<file path="config.mk">
export PLATFORM = asap7
export DESIGN_NAME = stream_mux_rr
export DESIGN_NICKNAME = d
export VERILOG_FILES = /design/src/rtl/stream_mux_rr.sv
export SDC_FILE = /design/constraint.sdc
export NUM_CORES = 1
export LEC_CHECK = 0
export ABC_AREA = 1
export ABC_CLOCK_PERIOD_IN_PS = 665
export BUFFER_PORTS_ARGS = -buffer_cell BUFx2_ASAP7_75t_R
export CORE_AREA = 1 1 5.1 5.3
export CORNER = WC
export CTS_BUF_LIST = BUFx8_ASAP7_75t_R
export DETAILED_ROUTE_END_ITERATION = 6
export DIE_AREA = 0 0 6.1 6.3
export PLACE_DENSITY_LB_ADDON = 0.05
export SYNTH_ARGS = -nofsm -noshare
export SYNTH_HDL_FRONTEND = slang
export SYNTH_SLANG_ARGS = --single-unit
</file>
<file path="constraint.sdc">
# times in ps, capacitances in fF
create_clock -name clk -period 665 [get_ports clk]
set_clock_uncertainty 5 [all_clocks]
set_input_delay 133 -clock clk [delete_from_list [all_inputs] [get_ports clk]]
set_output_delay 133 -clock clk [all_outputs]
set_load 2 [all_outputs]
</file>
<file path="src/rtl/stream_mux_rr.sv">
// N-channel valid/ready stream multiplexer with enable, fixed-select or
// round-robin arbitration, and a single registered output slot.
module stream_mux_rr #(
    parameter int WIDTH    = 4,
    parameter int CHANNELS = 2,
    parameter int SEL_W    = 1
) (
    input  logic                      clk,
    input  logic                      rst_n,
    input  logic                      E,
    input  logic                      mode,
    input  logic [SEL_W-1:0]          S,
    input  logic [CHANNELS-1:0]       in_valid,
    input  logic [CHANNELS*WIDTH-1:0] in_data,
    output logic [CHANNELS-1:0]       in_ready,
    output logic [WIDTH-1:0]          Y,
    output logic                      out_valid,
    output logic [SEL_W-1:0]          out_ch,
    input  logic                      out_ready
);

    typedef enum logic {
        ST_EMPTY = 1'b0,
        ST_FULL  = 1'b1
    } state_t;

    state_t             state_r;
    logic [WIDTH-1:0]   y_r;
    logic [SEL_W-1:0]   out_ch_r;
    logic [SEL_W-1:0]   last_grant_r;

    logic [SEL_W-1:0]   grant_s;
    logic               eligible_s;
    logic               slot_free_s;
    logic               grant_valid_s;
    logic               transfer_s;
    logic [WIDTH-1:0]   sel_data_s;
    int                 dist_s;
    int                 best_dist_s;

    // Choose the candidate channel: S in fixed mode, else nearest requester after last_grant.
    always_comb begin
        grant_s     = {SEL_W{1'b0}};
        eligible_s  = 1'b0;
        dist_s      = 0;
        best_dist_s = CHANNELS;
        if (mode == 1'b0) begin
            if (int'(S) < CHANNELS) begin
                grant_s    = S;
                eligible_s = 1'b1;
            end else begin
                eligible_s = 1'b0;
            end
        end else begin
            // Distance 0 is the channel right after last_grant; last_grant itself is farthest.
            for (int c = 0; c < CHANNELS; c++) begin
                dist_s = c - int'(last_grant_r) - 1;
                if (dist_s < 0) begin
                    dist_s = dist_s + CHANNELS;
                end else begin
                    dist_s = dist_s;
                end
                if (in_valid[c] && (dist_s < best_dist_s)) begin
                    best_dist_s = dist_s;
                    grant_s     = SEL_W'(c);
                    eligible_s  = 1'b1;
                end else begin
                    best_dist_s = best_dist_s;
                end
            end
        end
    end

    assign slot_free_s   = (state_r == ST_EMPTY) || out_ready;
    assign grant_valid_s = rst_n && E && slot_free_s && eligible_s;

    // One-hot accept towards the granted channel only.
    always_comb begin
        in_ready = {CHANNELS{1'b0}};
        for (int i = 0; i < CHANNELS; i++) begin
            in_ready[i] = grant_valid_s && (int'(grant_s) == i);
        end
    end

    assign transfer_s = |(in_ready & in_valid);

    // Data of the granted channel, loaded only on a transfer.
    always_comb begin
        sel_data_s = {WIDTH{1'b0}};
        for (int i = 0; i < CHANNELS; i++) begin
            if (int'(grant_s) == i) begin
                sel_data_s = in_data[i*WIDTH +: WIDTH];
            end else begin
                sel_data_s = sel_data_s;
            end
        end
    end

    // Output slot: load on transfer, drain on accept, otherwise hold.
    always_ff @(posedge clk or negedge rst_n) begin
        if (!rst_n) begin
            state_r      <= ST_EMPTY;
            y_r          <= {WIDTH{1'b0}};
            out_ch_r     <= {SEL_W{1'b0}};
            last_grant_r <= SEL_W'(CHANNELS - 1);
        end else begin
            case (state_r)
                ST_EMPTY, ST_FULL: begin
                    if (transfer_s) begin
                        state_r      <= ST_FULL;
                        y_r          <= sel_data_s;
                        out_ch_r     <= grant_s;
                        last_grant_r <= grant_s;
                    end else if ((state_r == ST_FULL) && out_ready) begin
                        state_r <= ST_EMPTY;
                    end else begin
                        state_r <= state_r;
                    end
                end
                default: begin
                    state_r <= ST_EMPTY;
                end
            endcase
        end
    end

    assign Y         = y_r;
    assign out_ch    = out_ch_r;
    assign out_valid = (state_r == ST_FULL);

endmodule

</file>
==> results of run 1 <==
[cell usage in the layout (no fill, tap or decap), drive strengths merged]
master,netlist,layout
DFFASRHQN,7,7
AOI21,1,1
NOR2,7,7
INV,14,15
TIEHI,1,7
OR3,1,1
BUF,0,26
NAND2,19,19
NOR3,2,2
OAI21,9,9
AO21,2,2
[metrics by stage]
step	setup slack, ps	instance area, um^2	total power, W
3_3_place_gp	166.5	10.69	0.00002835
4_1_cts	163.4	11.26	0.00004469
5_1_grt	151.6	11.26	0.00004613
6_report	165.2	11.26	0.00004431
3_5_place_dp	165.2	10.69	0.00002848
2_1_floorplan	255.6	8.136	0.00002319
[power groups by stage]
| stage | combinational, W | clock, W | sequential, W |
|---|---|---|---|
| 6_report | 0.0000142 | 0.0000161 | 0.0000140 |
| 3_3_place_gp | 0.0000142 | 0 | 0.0000141 |
| 5_1_grt | 0.0000151 | 0.0000169 | 0.0000141 |
| 2_1_floorplan | 0.00000929 | 0 | 0.0000139 |
| 4_1_cts | 0.0000144 | 0.0000163 | 0.0000140 |
| 3_5_place_dp | 0.0000144 | 0 | 0.0000141 |
[sequential cells by signal, indices dropped and copies added, names as in the netlist]
name / count
out_valid: 1
out_ch: 1
last_grant_r: 1
Y: 4
[how the worst min path moves through the flow]
stage | to | slack, ps | cells after the start
floorplan | Y[0]$_DFFE_PN0P_ | 74 | 1
global placement | Y[0]$_DFFE_PN0P_ | 77 | 1
detailed placement | Y[3]$_DFFE_PN0P_ | 77 | 1
CTS | Y[0]$_DFFE_PN0P_ | 69 | 1
global route | Y[0]$_DFFE_PN0P_ | 70 | 1
finish | Y[0]$_DFFE_PN0P_ | 69 | 1
[per-layer routing]
layer | global-route usage | routed length, um
M7 | 0 | 0
M6 | 0 | 0
M2 | 0.09100 | 40
M4 | 0.03899 | 18
M3 | 0.09357 | 64
M5 | 0.02503 | 9
[final cells by class]
cell class | instances | area, um^2 | share of cell area
inverters | 14 | 0.7727 | 0.06865
multi-input cells | 41 | 4.403 | 0.3912
repair buffers | 23 | 1.677 | 0.1490
well taps | 30 | 0.8748 | 0.07772
flip-flops and latches | 7 | 2.654 | 0.2358
tie cells | 7 | 0.3062 | 0.02720
clock buffers | 3 | 0.5249 | 0.04663
clock inverters | 1 | 0.04374 | 0.003886
[logic make-up after synthesis]
| kind of cell | share of synthesized area |
|---|---|
| AO/OA/AOI/OAI | 0.1704 |
| buffers and inverters | 0.09815 |
| flip-flops | 0.3370 |
| other | 0.005556 |
| AND/OR/NAND/NOR | 0.3889 |
[critical path, stage by stage]
cell and delay, ps:
BUFx2_ASAP7_75t_R 41, NAND2x1_ASAP7_75t_R 30, NOR2x1_ASAP7_75t_R 23, NAND2x1_ASAP7_75t_R 61, NOR2x1_ASAP7_75t_R 31, BUFx2_ASAP7_75t_R 41
==> impl_metrics.env, run 1 <==
export IMPL_post_route_cells_drive_above_1_share=0.3542
export IMPL_fin_crit_ps=499.8
export IMPL_crit_end="in_ready[0]"
export IMPL_regToRegStartpoint="last_grant_r$_DFFE_PN1P_"
export IMPL_grt_first_pass_wirelength_um=242
export IMPL_p_comb_frac=0.320
export IMPL_grt_pass1_vias=638
export IMPL_cts_repair_resized=0
export IMPL_timing_critical_path_required_ps=527
export IMPL_path_clk_slew_ps=15
export IMPL_report_final_setup_viol=0
export IMPL_drt_pass1_iter_count=2
export IMPL_sw_frac_of_total=0.3127
export IMPL_initialDrtViolationCount=12
export IMPL_power_density_nw_per_um2=3937
export IMPL_globalplace_congestion=0.4728
export IMPL_fmax_mhz=2001
export IMPL_finalSetupTns_ps=0
export IMPL_share_clk_of_total_power=0.364
export IMPL_grt_remaining_overflow=0
export IMPL_setup_reg_to_reg_worst_slack_ps=283
export IMPL_routed_length_per_instance_um=1.048
export IMPL_syn_inst=63
export IMPL_synth_top_cell_area_share=0.3370
export IMPL_place_detailed_hpwl_um=118.5
export IMPL_max_slew_worst_pin_slew_ps=121.1
export IMPL_timing_critical_path_to_type="output pin"
export IMPL_routed_via_count=598
export IMPL_coreArea_um2=16.40
export IMPL_leakagePower_nw=105.8
export IMPL_synth_seq_area_share=0.3370
export IMPL_top_level_ports=24
export IMPL_number_of_design_rule_violations_left_after_detail_routing=0
export IMPL_outcome="finished, final reports clean"
export IMPL_cts_buffers=3
export IMPL_power_frac_seq=0.315
export IMPL_areaGrowthSynthToFinish_pct=42.97
export IMPL_period_utilisation_layout=0.7515
export IMPL_netlist_area_um2=7.873
export IMPL_yosys_warnings=1
export IMPL_asyncSetResetFlopFracSynth=1.000
export IMPL_netlist_top_cells_area="DFFASRHQNx1_ASAP7_75t_R (34%), NAND2x1_ASAP7_75t_R (19%), OAI21x1_ASAP7_75t_R (13%)"
export IMPL_die_area_um2=38.43
export IMPL_synth_cells_most_frequent="NAND2x1_ASAP7_75t_R (17), INVx1_ASAP7_75t_R (10), OAI21x1_ASAP7_75t_R (9)"
export IMPL_die_width_um=6.100
export IMPL_final_instance_count_excl_fill=126
export IMPL_pin_count_of_the_biggest_net_entering_global_routing=9
export IMPL_layout_net_count=113
export IMPL_synth_area_per_cell_um2=0.1250
export IMPL_drt_antenna_net_count=0
export IMPL_switchingPower_w=0.00001385
export IMPL_placed_cells=122
export IMPL_timing_final_max_slew_violations=0
export IMPL_path_class="in2out"
export IMPL_final_hold_worst_slack_ps=69.02
export IMPL_start_util=0.4800
export IMPL_antenna_cells=0
export IMPL_r2r_worst_path_cells=7
export IMPL_startpoint_class_of_the_critical_path="input pin"
export IMPL_unrepaired_setup_endpoints_after_global_routing="false"
export IMPL_synth_seq_cells=7
export IMPL_cts_hold_buf=0
export IMPL_numPortBuffers=23
export IMPL_synthDistinctLibCells=14
export IMPL_vdd_drop_max_mv=1.608
export IMPL_via_per_inst=4.746
export IMPL_htree_levels=1
export IMPL_critPathArrivalTime_ps=362
export IMPL_final_hold_viol_count=0
export IMPL_die_y_um=6.300
export IMPL_yosys_cell_count_top_type="NAND2x1_ASAP7_75t_R"
export IMPL_worstSkewPairLatency_ps=58
export IMPL_std_cell_rows=15
export IMPL_synthFlopType="DFFASRHQNx1_ASAP7_75t_R"
export IMPL_cap_violations=0
export IMPL_wl_um=132
export IMPL_ctsRootBufferMaster="BUFx8_ASAP7_75t_R"
export IMPL_post_route_utilization=0.6862
export IMPL_regToRegEndpoint="Y[2]$_DFFE_PN0P_"
export IMPL_clk_path_buf_depth=2
export IMPL_timing_hold_worst_class="in2async"
export IMPL_tritoncts="built"
export IMPL_slew_headroom=0.6217
export IMPL_grt_use_total=0.05011
export IMPL_critical_path_startpoint="rst_n"
export IMPL_internal_power_w=0.00003035
export IMPL_synth_top_cell_by_area="DFFASRHQNx1_ASAP7_75t_R"
export IMPL_cts_repair_timing_setup_buffer_count=0
export IMPL_clock_sinks=7
export IMPL_num_fill_cells=119
export IMPL_worst_path_max_fanout=8
No activity file was read; power rests on OpenSTA's default activity.
==> run 2, diff against run 1 <==
Settings changed: ABC_CLOCK_PERIOD_IN_PS 665 to 484.
Clock period 665 ps to 484 ps, I/O delays scaled along.
==> run 2 against run 1 <==
Design area did not move. Global-route usage barely moved. Sequential power rose by 37%. Die area did not move. Sequential share of layout area did not move. Power rose by 37%. Core utilization did not move. Cell count did not move. Non-clock buffer count did not move. Combinational power rose by 37%. Flip-flop and latch count did not move. Hold slack got worse by 36 ps.
==> impl_metrics.env, run 2 (same netlist as run 1, synthesis figures left out) <==
export IMPL_outcome="finished, final reports clean"
export IMPL_mostFrequentLayoutCells="BUFx2_ASAP7_75t_R (23), NAND2x1_ASAP7_75t_R (17), INVx1_ASAP7_75t_R (11)"
export IMPL_largest_register_ffs=4
export IMPL_num_fill_cells=111
export IMPL_grt_use_total=0.05035
export IMPL_routed_via_count=577
export IMPL_leakagePower_nw=105.8
export IMPL_antenna_cells=0
export IMPL_top_signal_layer_used="M5"
export IMPL_die_area_um2=38.43
export IMPL_numPortBuffers=23
export IMPL_globalplace_congestion=0.4727
export IMPL_cts_repair_resized=0
export IMPL_finalSetupTns_ps=0
export IMPL_routed_length_per_instance_um=1.000
export IMPL_fin_crit_ps=447.1
export IMPL_die_width_um=6.100
export IMPL_period_utilisation_layout=0.9238
export IMPL_startpoint_class_of_the_critical_path="flop"
export IMPL_m3_length_um=61
export IMPL_timing_critical_path_required_ps=382
export IMPL_ctsRootBufferMaster="BUFx8_ASAP7_75t_R"
export IMPL_path_clk_slew_ps=15
export IMPL_place_detailed_hpwl_um=116.1
export IMPL_clk_path_buf_depth=2
export IMPL_unrepaired_setup_endpoints_after_global_routing="false"
export IMPL_worstSkewPairLatency_ps=58
export IMPL_regToRegEndpoint="Y[2]$_DFFE_PN0P_"
export IMPL_path_class="reg2out"
export IMPL_worst_path_max_fanout=6
export IMPL_final_hold_viol_count=0
export IMPL_cts_repair_timing_setup_buffer_count=0
export IMPL_vdd_drop_max_mv=2.237
export IMPL_slowest_stage_delay_cp_ps=96
export IMPL_setup_reg_to_reg_worst_slack_ps=102
export IMPL_initialDrtViolationCount=11
export IMPL_layout_cells_most_common="BUFx2_ASAP7_75t_R"
export IMPL_start_util=0.4800
export IMPL_ordered_list_of_cells_on_the_worst_path="INVx1 -> NAND2x1 -> AOI21x1 -> NOR2x1 -> BUFx2"
export IMPL_report_final_setup_viol=0
export IMPL_std_cell_rows=15
export IMPL_cts_hold_buf=0
export IMPL_top_level_ports=24
export IMPL_post_route_utilization=0.6862
export IMPL_grt_pass1_vias=661
export IMPL_power_density_nw_per_um2=5377
export IMPL_drt_pass1_iter_count=3
export IMPL_critPathArrivalTime_ps=345
export IMPL_fmax_mhz=2237
export IMPL_via_per_inst=4.579
export IMPL_cts_buffers=3
export IMPL_max_slew_worst_pin_slew_ps=120.3
export IMPL_cap_violations=0
export IMPL_coreArea_um2=16.40
export IMPL_drt_antenna_net_count=0
export IMPL_timing_hold_worst_class="in2async"
export IMPL_wl_um=126
export IMPL_m4_routed_wl_um=16
export IMPL_die_y_um=6.300
export IMPL_slew_headroom=0.6242
export IMPL_crit_buf_inv=2
export IMPL_htree_levels=1
export IMPL_crit_path_top_delay_cell="DFFASRHQNx1_ASAP7_75t_R"
export IMPL_layout_net_count=113
export IMPL_r2r_worst_path_cells=7
export IMPL_timing_critical_path_to_type="output pin"
export IMPL_regToRegStartpoint="last_grant_r$_DFFE_PN1P_"
export IMPL_cpLargestDelayFamily="flip-flops"
export IMPL_pin_count_of_the_biggest_net_entering_global_routing=9
export IMPL_grt_first_pass_wirelength_um=235
export IMPL_areaGrowthSynthToFinish_pct=42.97
export IMPL_timing_final_max_slew_violations=0
export IMPL_grt_remaining_overflow=0
export IMPL_clock_sinks=7
export IMPL_route_layer_m2_wl_um=36
export IMPL_tritoncts="built"
export IMPL_number_of_design_rule_violations_left_after_detail_routing=0
export IMPL_post_route_cells_drive_above_1_share=0.3542
-- run 2: routing by layer --
metal,GRT usage,up-vias
M7,0,-
M6,0,0
M5,0.03156,0
M4,0.04128,20
M3,0.09276,33
M2,0.08524,279
M1,-,245
-- run 2: layout make-up --
class | count | area [um^2] | share of cell area
tie cells | 7 | 0.3062 | 0.02720
flip-flops and latches | 7 | 2.654 | 0.2358
clock inverters | 1 | 0.04374 | 0.003886
multi-input cells | 41 | 4.403 | 0.3912
clock buffers | 3 | 0.5249 | 0.04663
repair buffers | 23 | 1.677 | 0.1490
well taps | 30 | 0.8748 | 0.07772
inverters | 14 | 0.7727 | 0.06865
-- run 2: worst max path at each step --
stage,start,to,slack (ps),depth (start not counted)
3_5_place_dp,rst_n,Y[3]$_DFFE_PN0P_,56,8
5_1_grt,last_grant_r$_DFFE_PN1P_,in_ready[1],21,5
2_1_floorplan,last_grant_r$_DFFE_PN1P_,Y[0]$_DFFE_PN0P_,123,7
4_1_cts,last_grant_r$_DFFE_PN1P_,in_ready[1],34,5
3_3_place_gp,rst_n,Y[2]$_DFFE_PN0P_,57,8
6_report,last_grant_r$_DFFE_PN1P_,in_ready[1],37,5
-- run 2: through the flow --
stage	total power (W)	hold WS, ps	setup WS (ps)	cells	cell area (um^2)
6_report	0.00006052	33.21	36.89	126	11.26
5_1_grt	0.00006284	33.00	20.84	126	11.26
4_1_cts	0.00006104	33.65	33.75	126	11.26
3_5_place_dp	0.00003911	77.34	56.37	122	10.69
3_3_place_gp	0.00003893	76.91	57.31	122	10.69
2_1_floorplan	0.00003184	48.96	123.0	69	8.136
-- run 2: where the power goes --
part / total, W / internal, W / leakage, nW / switching (W)
Clock: 0.0000220 / 0.0000167 / 10.3 / 0.00000531
Sequential: 0.0000192 / 0.0000167 / 16.0 / 0.00000244
Combinational: 0.0000194 / 0.00000831 / 79.6 / 0.0000110
Total: 0.0000605 / 0.0000417 / 106 / 0.0000187
==> run 3, diff against run 2 <==
Settings changed: BUFFER_PORTS_ARGS -buffer_cell BUFx2_ASAP7_75t_R to unset, DONT_BUFFER_PORTS set to 1, MAX_ROUTING_LAYER set to M5.
==> run 3 against run 2 <==
Non-clock buffer count fell by 21. Critical endpoint unchanged. Critical path depth is 1 lower. Flip-flop and latch count stayed put. Fmax rose by 6.7%. Wire length up 1.6%. Sequential share of layout area increased by 3.7 points. Highest routed layer unchanged. Core utilization is 9.3 points lower. Design area decreased by 14%. Clock-buffer cell count is the same. Hold slack got worse by 32 ps.
==> impl_metrics.env, run 3 (same netlist as run 1, synthesis figures left out) <==
export IMPL_mostFrequentLayoutCells="NAND2x1_ASAP7_75t_R (17), INVx1_ASAP7_75t_R (11), OAI21x1_ASAP7_75t_R (9)"
export IMPL_htree_levels=1
export IMPL_largest_register_ffs=4
export IMPL_finalSetupTns_ps=0
export IMPL_slew_headroom=0.6199
export IMPL_r2r_worst_path_cells=7
export IMPL_clk_path_buf_depth=2
export IMPL_startpoint_class_of_the_critical_path="flop"
export IMPL_cts_buffers=3
export IMPL_report_final_setup_viol=0
export IMPL_layout_cells_most_common="NAND2x1_ASAP7_75t_R"
export IMPL_leakagePower_nw=82.88
export IMPL_pre_cts_setup_slack_ps=99.87
export IMPL_final_critical_path_setup_slack_ps=64.78
export IMPL_start_util=0.4800
export IMPL_std_cell_rows=15
export IMPL_worstSkewPairLatency_ps=58
export IMPL_vdd_drop_max_mv=1.942
export IMPL_timing_hold_worst_class="in2async"
export IMPL_routed_via_count=500
export IMPL_initialDrtViolationCount=1
export IMPL_timing_critical_path_required_ps=382
export IMPL_areaGrowthSynthToFinish_pct=23.52
export IMPL_fmax_mhz=2385
export IMPL_post_route_cells_drive_above_1_share=0.1733
export IMPL_tritoncts="built"
export IMPL_final_area_um2=9.725
export IMPL_coreArea_um2=16.40
export IMPL_grt_remaining_overflow=0
export IMPL_die_width_um=6.100
export IMPL_cap_violations=0
export IMPL_place_detailed_hpwl_um=112.9
export IMPL_clock_sinks=7
export IMPL_outcome="finished, final reports clean"
export IMPL_grt_pass1_vias=563
export IMPL_via_per_inst=4.762
export IMPL_fin_crit_ps=419.2
export IMPL_ctsRootBufferMaster="BUFx8_ASAP7_75t_R"
export IMPL_critical_path_startpoint="last_grant_r$_DFFE_PN1P_"
export IMPL_globalplace_congestion=0.4858
export IMPL_cts_repair_resized=0
export IMPL_timing_critical_path_to_type="output pin"
export IMPL_final_hold_viol_count=0
export IMPL_grt_first_pass_wirelength_um=222
export IMPL_layout_net_count=92
export IMPL_period_utilisation_layout=0.8662
export IMPL_antenna_cells=0
export IMPL_numPortBuffers=0
export IMPL_die_y_um=6.300
export IMPL_final_hold_worst_slack_ps=0.9656
export IMPL_regToRegStartpoint="last_grant_r$_DFFE_PN1P_"
export IMPL_path_class="reg2out"
export IMPL_pin_count_of_the_biggest_net_entering_global_routing=9
export IMPL_power_density_nw_per_um2=5687
export IMPL_top_level_ports=24
export IMPL_placement_cell_area_um2=9.010
export IMPL_critPathArrivalTime_ps=317
export IMPL_unrepaired_setup_endpoints_after_global_routing="false"
export IMPL_routed_length_per_instance_um=1.219
export IMPL_wl_um=128
export IMPL_die_area_um2=38.43
export IMPL_worst_path_max_fanout=6
export IMPL_drt_antenna_net_count=0
export IMPL_path_clk_slew_ps=15
export IMPL_max_slew_worst_pin_slew_ps=121.6
export IMPL_timing_final_max_slew_violations=0
export IMPL_number_of_design_rule_violations_left_after_detail_routing=0
export IMPL_drt_pass1_iter_count=4
export IMPL_grt_use_total=0.06095
[run 3: cell count changes in the layout (fill, tap and decap cells not counted)]
cell / change
BUFx2_ASAP7_75t_R: -21
[run 3: area by class of cell]
| cell class | count | area, um^2 |
|---|---|---|
| Clock buffer | 3 | 0.5249 |
| Clock inverter | 1 | 0.04374 |
| Fill cell | 115 | 6.678 |
| Inverter | 14 | 0.7727 |
| Multi-Input combinational cell | 41 | 4.403 |
| Sequential cell | 7 | 2.654 |
| Tap cell | 30 | 0.8748 |
| Tie cell | 7 | 0.3062 |
| Timing Repair Buffer | 2 | 0.1458 |
[run 3: routing by layer]
metal | vias up | wire, um | GRT usage
M1 | 203 | - | -
M2 | 248 | 43 | 0.09204
M3 | 31 | 60 | 0.08462
M4 | 18 | 10 | 0.02523
M5 | 0 | 15 | 0.03047
M6 | 0 | 0 | -
M7 | - | 0 | -
[run 3: worst max-delay path, stage by stage, from the launching register on]
cell                     delay (ps)
DFFASRHQNx1_ASAP7_75t_R          96
INVx1_ASAP7_75t_R                30
NAND2x1_ASAP7_75t_R              19
AOI21x1_ASAP7_75t_R              61
NOR2x1_ASAP7_75t_R               52
[run 3: worst paths after layout]
| kind | to | slack, ps |
|---|---|---|
| min in group clk | Y[2]$_DFFE_PN0P_ | 60 |
| max | in_ready[1] | 65 |
| max in group asynchronous | last_grant_r$_DFFE_PN1P_ | 430 |
| max reg2reg | Y[3]$_DFFE_PN0P_ | 103 |
| min | Y[0]$_DFFE_PN0P_ | 1 |
| min reg2reg | Y[1]$_DFFE_PN0P_ | 76 |
[run 3: timing repair]
action	CTS	global route
hold buffers	1	1
endpoints found under the hold margin	1	2
setup buffers	0	0
[run 3: through the flow]
stage                     std cells   power [W]  utilization
after global routing            105  0.00005721       0.5929
final                           105  0.00005531       0.5929
after global placement           99  0.00003309       0.5493
after CTS                       104  0.00005574       0.5884
after floorplan                  69  0.00003184            -
after detailed placement         99  0.00003325       0.5493
[run 3: report_power, final]
group	switching, W	total, W	internal [W]	leakage (nW)
registers	0.00000239	0.0000191	0.0000167	16.0
clock network	0.00000556	0.0000222	0.0000167	10.3
logic	0.00000922	0.0000139	0.00000466	56.6
